===== config.mk =====
export PLATFORM = asap7
export DESIGN_NAME = output_seg_display
export DESIGN_NICKNAME = d
export VERILOG_FILES = /design/src/rtl/output_seg_display.sv
export SDC_FILE = /design/constraint.sdc
export NUM_CORES = 1
export LEC_CHECK = 0
export CORE_MARGIN = 2
export CORE_UTILIZATION = 45
export CORNER = TC
export CTS_CLUSTER_DIAMETER = 5
export DETAILED_ROUTE_END_ITERATION = 10
export DONT_BUFFER_PORTS = 1
export HOLD_SLACK_MARGIN = 3.0
export SLEW_MARGIN = 15
export SYNTH_ARGS = -nofsm -noshare
export SYNTH_HDL_FRONTEND = slang
export SYNTH_SLANG_ARGS = --single-unit

===== constraint.sdc =====
# times in ps, capacitances in fF
create_clock -name Clock -period 360 [get_ports Clock]
set_clock_uncertainty 10 [all_clocks]
set_input_delay 18 -clock Clock [delete_from_list [all_inputs] [get_ports Clock]]
set_output_delay 18 -clock Clock [all_outputs]
set_load 0.5 [all_outputs]

===== src/rtl/output_seg_display.sv =====
// Time-multiplexed 4-digit 7-segment driver with double-buffered load and registered pins.
// Optional leading-zero blanking when OUTPUT_SEG_LZB_EN is defined.
module output_seg_display #(
    parameter int unsigned DIV  = 100000,
    parameter int unsigned DEAD = 16
) (
    input  logic        Clock,
    input  logic        Reset,
    input  logic        load,
    input  logic [15:0] data,
    input  logic [3:0]  dp,
    input  logic [3:0]  en,
    output logic        busy,
    output logic        frame,
    output logic [3:0]  anode,
    output logic [6:0]  seg,
    output logic        dp_n
);

    localparam int unsigned    CntW    = (DIV > 1) ? $clog2(DIV) : 1;
    localparam logic [CntW-1:0] CntMax  = CntW'(DIV - 1);
    localparam logic [CntW-1:0] DeadCnt = CntW'(DEAD);

    function automatic logic [6:0] hex7(input logic [3:0] n);
        logic [6:0] s;
        s = 7'h00;
        case (n)
            4'h0: s = 7'h3F;
            4'h1: s = 7'h06;
            4'h2: s = 7'h5B;
            4'h3: s = 7'h4F;
            4'h4: s = 7'h66;
            4'h5: s = 7'h6D;
            4'h6: s = 7'h7D;
            4'h7: s = 7'h07;
            4'h8: s = 7'h7F;
            4'h9: s = 7'h6F;
            4'hA: s = 7'h77;
            4'hB: s = 7'h7C;
            4'hC: s = 7'h39;
            4'hD: s = 7'h5E;
            4'hE: s = 7'h79;
            4'hF: s = 7'h71;
            default: s = 7'h00;
        endcase
        return s;
    endfunction

    logic [CntW-1:0] cnt_q, cnt_d;
    logic [1:0]      digit_q, digit_d;
    logic [15:0]     pend_data_q, pend_data_d, act_data_q, act_data_d;
    logic [3:0]      pend_dp_q, pend_dp_d, act_dp_q, act_dp_d;
    logic [3:0]      pend_en_q, pend_en_d, act_en_q, act_en_d;
    logic            busy_q, busy_d;
    logic            frame_q, frame_d;
    logic [3:0]      anode_q, anode_d;
    logic [6:0]      seg_q, seg_d;
    logic            dp_n_q, dp_n_d;

    logic            tick, commit, lit;
    logic [3:0]      nibble;
    logic [3:0]      lzb;

`ifdef OUTPUT_SEG_LZB_EN
    // A digit goes dark only when it and everything above it is zero and its dp is off.
    logic z3, z2, z1;
    always_comb begin
        z3     = (act_data_q[15:12] == 4'h0);
        z2     = z3 && (act_data_q[11:8] == 4'h0);
        z1     = z2 && (act_data_q[7:4] == 4'h0);
        lzb    = 4'b0000;
        lzb[3] = z3 && !act_dp_q[3];
        lzb[2] = z2 && !act_dp_q[2];
        lzb[1] = z1 && !act_dp_q[1];
    end
`else
    assign lzb = 4'b0000;
`endif

    always_comb begin
        tick   = (cnt_q == CntMax);
        commit = tick && (digit_q == 2'd3);
        nibble = act_data_q[{digit_q, 2'b00} +: 4];

        cnt_d   = tick ? '0 : cnt_q + CntW'(1);
        digit_d = tick ? digit_q + 2'd1 : digit_q;

        pend_data_d = pend_data_q;
        pend_dp_d   = pend_dp_q;
        pend_en_d   = pend_en_q;
        if (load) begin
            pend_data_d = data;
            pend_dp_d   = dp;
            pend_en_d   = en;
        end

        act_data_d = act_data_q;
        act_dp_d   = act_dp_q;
        act_en_d   = act_en_q;
        if (commit) begin
            act_data_d = pend_data_q;
            act_dp_d   = pend_dp_q;
            act_en_d   = pend_en_q;
        end

        // A load landing on the commit cycle keeps the buffer busy for another frame.
        if (load) begin
            busy_d = 1'b1;
        end else if (commit) begin
            busy_d = 1'b0;
        end else begin
            busy_d = busy_q;
        end
        frame_d = commit;

        lit     = (cnt_q >= DeadCnt) && act_en_q[digit_q] && !lzb[digit_q];
        anode_d = 4'hF;
        seg_d   = 7'h7F;
        dp_n_d  = 1'b1;
        if (lit) begin
            anode_d = ~(4'b0001 << digit_q);
            seg_d   = ~hex7(nibble);
            dp_n_d  = ~act_dp_q[digit_q];
        end
    end

    always_ff @(posedge Clock or negedge Reset) begin
        if (!Reset) begin
            cnt_q       <= '0;
            digit_q     <= 2'd0;
            pend_data_q <= 16'h0000;
            pend_dp_q   <= 4'h0;
            pend_en_q   <= 4'h0;
            act_data_q  <= 16'h0000;
            act_dp_q    <= 4'h0;
            act_en_q    <= 4'h0;
            busy_q      <= 1'b0;
            frame_q     <= 1'b0;
            anode_q     <= 4'hF;
            seg_q       <= 7'h7F;
            dp_n_q      <= 1'b1;
        end else begin
            cnt_q       <= cnt_d;
            digit_q     <= digit_d;
            pend_data_q <= pend_data_d;
            pend_dp_q   <= pend_dp_d;
            pend_en_q   <= pend_en_d;
            act_data_q  <= act_data_d;
            act_dp_q    <= act_dp_d;
            act_en_q    <= act_en_d;
            busy_q      <= busy_d;
            frame_q     <= frame_d;
            anode_q     <= anode_d;
            seg_q       <= seg_d;
            dp_n_q      <= dp_n_d;
        end
    end

    assign busy  = busy_q;
    assign frame = frame_q;
    assign anode = anode_q;
    assign seg   = seg_q;
    assign dp_n  = dp_n_q;

endmodule


* Word-level counts from Yosys, hierarchy flattened *
Memory sizes are Yosys's and may differ from the RTL's.
Index checks and enable logic that the tools add are counted.

word-level totals
  input bits = 27
  memories = 1
  logic and storage cells = 43
  output and inout bits = 14
  bits in read-only memories = 112
  register bits = 81

memories
  memory            words  bits a word  read ports  clocked after Yosys merged registers in  write ports  RTL line  RTL
  (name not given)  16     7            1           0                                        0            27        case (n)

cells by class
  $add $sub $neg = 2
  reductions and logical operators = 5
  $lt $le $gt $ge = 2
  eq/ne operators = 2
  bitwise logic cells = 3
  shift operators = 2
  multiplexer cells = 13

operators by type and width
  operator                                                    number
  adder 17 x 1 -> 17 bit, second input constant               1
  equality test 17 bit, second input constant                 1
  >= comparator 17 x 5 -> 1 bit, second input constant        1
  two-way mux 17 bit                                          1
  variable part select 16 x 5 -> 4 bit                        1
  two-way mux 7 bit                                           2
  inverter 7 bit                                              1
  binary-select mux 1 bit (select 2 bit)                      3
  two-way mux 1 bit                                           6
  two-way mux 4 bit                                           1
  inverter 4 bit                                              1
  left shift 1 x 2 -> 4 bit, first input constant             1
  logical AND 1 bit                                           3
  less-than comparator 2 x 3 -> 1 bit, second input constant  1
  adder 2 x 1 -> 2 bit, second input constant                 1
  equality test 2 bit, second input constant                  1
  nonzero test 2 bit                                          1
  logical NOT 1 bit                                           1
  inverter 1 bit                                              1

* Logic depth before layout (Yosys ltp) *
  depth in word-level cells = 7
  mapped depth = 6
  depth with buffers taken out = 5

* Worst setup path before layout *
OpenSTA, ideal clock, no wires.

  kind = register to register
  from = register cnt_q[0]
  to = register cnt_q[15]
  period minus slack after synthesis = 343.1 ps
  buffers on the path = 1
  data arrival time = 314.2 ps
  library setup time = 18.9 ps
  path slack = 16.9 ps
  required time = 331.1 ps
  cell stages (with the launch flop) = 7
  cell sequence = DFFASRHQNx1 > OR5x1 > BUFx3 > OR5x1 > OR4x1 > XOR2x2 > AND2x2

on the way
  longest elaborated chain between the ends = 2
  elaborated cells on any way between the ends = 3
  classes of those cells = 1 x add/sub; 1 x eq/ne; 1 x mux

RTL lines
  what                                                                   RTL line  RTL
  start, declared                                                        49        logic [CntW-1:0] cnt_q, cnt_d;
  start signal, assigned                                                 143       cnt_q <= cnt_d;
  adder 17 x 1 -> 17 bit / equality test 17 bit (equally long branches)  85, 81
  two-way mux 17 bit (*)                                                 85        cnt_d = tick ? '0 : cnt_q + CntW'(1);
  named net cnt_d[15]                                                    49

Mark *: on every way through the listed nets, which the timed path passes. The rest lies on a longest branch.
A chain may end at the register's enable or synchronous reset.

* Final worst setup path *
  from = register cnt_q[2]
  to = register cnt_q[15]

The elaborated chain is that of the path after synthesis.

==> results.md <==
- Peak VDD IR: 0.00277 V
- Root Driver: BUFx4
- Post-Syn Area: approximately 57 µm²
- Cell family with most CP delay: simple AND/OR/NAND/NOR gates
- Largest family of logic cells by synthesized area: compound AO/OA/AOI/OAI gates
- Synth warnings: 1
- Seq pwr share: roughly 45%
- Slew HR: around a third
- Diode count: 0
- Clk pwr share: between 40 and 50%
- Port bufs: 0
- Drt wl/cell: roughly 1.6 µm
- Number of global-route vias before repair: 3485
- Power Total: around 430 µW
- Switching share of power: 27.9%
- Height of the die: 15.2 µm
- Share of layout cells above drive strength 1: roughly two fifths
- TNS Setup: 0 ps
- Max-slew violation count: 0
- CTS sink count: a little over 80
- Synth Instances: ~340
- Initial core utilization: a little under half
- Fin crit period: about 330 ps
- Final cell count without fillers: 610
- Pwr/cell area: around 6000 mW/mm²
- Post-DP HPWL: ~630 µm
- Fin crit share: roughly nine tenths
- Die Wd: between 15 and 20 µm
- Hold Path Class: in2async
- Synth cell types: 31
- Status: finished clean
- Top cells by count, synth: DFFASRHQNx1, AND2x2, AO21x1, NOR2x1, AOI21x1
- Skew-Pair Late Insertion Delay: between 60 and 70 ps
- Psw: 121 µW
- Primary FF master, synth: DFFASRHQNx1
- Largest net degree at the start of global routing: 82
- Compound-Gate Fraction of Synth Area: around 20%
- Area of the die: between 200 and 250 µm²
- MaxCap Viol Count: 0
- Post-synthesis simple-gate area fraction: a little under a fifth
- Reg clk slew, reported paths: 24 ps
- Gate power share: 10.9%
- Critical Path Max Stage Delay: 72 ps
- # rows: 40
- Flops & latches, synth: 81
- Antenna Nets Post-Route: 0
- Area contributors post-synth: DFFASRHQNx1, AND2x2, AOI21x1
- Cell mode on critical path: OR5x1
- Sequential share of the synthesized area: 54.1%
- IO Count: between 40 and 50
- Critical Path AT: 364 ps
- CTS Buf Count: 9
- Crit. End Element: register
- GR Overflow Total: 0
- CTS tree: built
- Final setup vio count: 0
- First-pass GRT wire length: 1670 µm
- Via Count: ~3700
- Slew at the pin closest to its max-slew limit: 218 ps
- Buf+Inv Stages, Crit Path: 0
- Initial DRT Pass Iterations: 4
- CTS H-tree lvls: 3
- Post-synthesis xor/xnor area fraction: 3.11%
- Setup CP Type: reg2reg
- Slowest stage cell, crit path: DFFASRHQNx1
- Crit-path max FO: 5
- Yosys top cell area share: 54.1%
- Critical Path, Cell by Cell: OR5x1 > OR5x1 > OR4x1 > XOR2x2 > AND2x2
- Most common cell in the synthesized netlist: DFFASRHQNx1
- Mean Syn Cell Area: roughly 0.17 µm²
- Hold_ws: approximately 3.1 ps
- GP Congestion: 0.515
- Layout net count: roughly 550
- Required @ worst endpoint: approximately 400 ps
- Core Footprint: about 120 µm²
- Pint: between 300 and 400 µW
- DRC Markers: 0
- Number of vias per cell: just over 6
- Core Util, Final: 59.6%
- Post-synthesis adder-cell area fraction: less than 1%
- Asr flop ratio synth: between 90% and 100%
- Final Hold Fails: 0
- Highest clock rate: 3.06 GHz
- Yosys top cell by area: DFFASRHQNx1
- Drt first-iter violations: between 100 and 150
- Tot GR Track Use: approximately 5.5%
- Worst Setup Start Kind: register
- Buffer depth of the longest clock path: 2
- RSZ-0062 raised after global routing: no
- Post-Place Cells: just under 500
- Final WL: roughly 1000 µm
- P&R area growth vs syn: 26.2%
- Lkg Pwr: approximately 0.052 µW
==> worst paths after layout <==
kind,slack (ps),cells past startpoint,endpoint,start
worst min register to register,45,1,act_data_q[1]$_DFFE_PN0P_,pend_data_q[1]$_DFFE_PN0P_
worst max-delay path,34,5,cnt_q[15]$_DFF_PN0_,cnt_q[2]$_DFF_PN0_
min in group Clock,11,5,pend_data_q[10]$_DFFE_PN0P_,data[10]
worst min-delay path,3,4,cnt_q[12]$_DFF_PN0_,Reset
max in group asynchronous,270,4,dp_n$_DFF_PN1_,Reset
worst max register to register,34,5,cnt_q[15]$_DFF_PN0_,cnt_q[2]$_DFF_PN0_
==> per-stage QoR <==
step | worst slack, ps | instance area [µm²]
floorplan | 16.9 | 60.2
global placement | 42.0 | 62.0
detailed placement | 38.6 | 62.0
CTS | 33.6 | 71.6
global route | 27.9 | 71.6
finish | 33.7 | 71.6
==> routing by layer <==
layer  global-route usage, %  up-vias  wire length, µm
M1                         -     1452                -
M2                      12.7     2100              419
M3                      10.3      160              475
M4                      2.07       26               76
M5                      1.98        0               27
M6                         0        0                0
M7                         0        -                0
==> sequential cells by signal, summed over array words and instances, names as in the netlist <==
name         cells
anode            4
busy             1
pend_en_q        4
cnt_q           17
digit_q          2
act_en_q         4
act_dp_q         4
act_data_q      16
pend_data_q     16
pend_dp_q        4
frame            1
dp_n             1
seg              7
==> cell families after synthesis <==
group | Yosys count
AOI/OAI and AO/OA | 91
xor gates and xnor gates | 11
adders and majority gates | 1
buffers and inverters | 39
DFF | 81
other | 1
and+or+nand+nor | 118
==> placed cells by master (no fill, tap or decap), types with 5 or more instances in the layout <==
cell and n:
NOR2x1 28, AOI21x1 24, AO211x2 6, AO21x1 30, NAND2x1 10, OA211x2 11
DFFASRHQNx1 81, AND2x2 44, AND3x1 5, BUFx4 9, XOR2x2 9, BUFx3 7
OR3x1 10, OR2x2 7, BUFx2 99, TIEHIx1 81, INVx1 23, AOI211x1 7
==> worst min-delay path: cells and delay by family <==
| kind | cells | cell delay (ps) |
|---|---|---|
| buf+inv | 4 | 93 |
==> cell type report <==
cell class	instances	area (µm²)
Timing Repair Buffer	108	8.18
Tap cell	80	2.33
Multi-Input combinational cell	221	23.8
Inverter	23	1.01
Tie cell	81	3.54
Sequential cell	81	30.7
Clock inverter	2	0.175
Fill cell	616	48.5
Clock buffer	14	1.88
==> power groups by stage <==
stage	clock network (µW)	logic [µW]	registers, µW
global route	204	49.9	194
global placement	0	15.5	199
floorplan	0	18.5	198
finish	192	47.0	193
detailed placement	0	15.6	199
CTS	196	46.0	193
==> repair_timing <==
action | 4_1_cts | 5_1_grt
hold buffers | 101 | 0
endpoints found under the hold margin | 106 | 0
setup buffers | 0 | 0
Power figures use the tool's default switching activity.
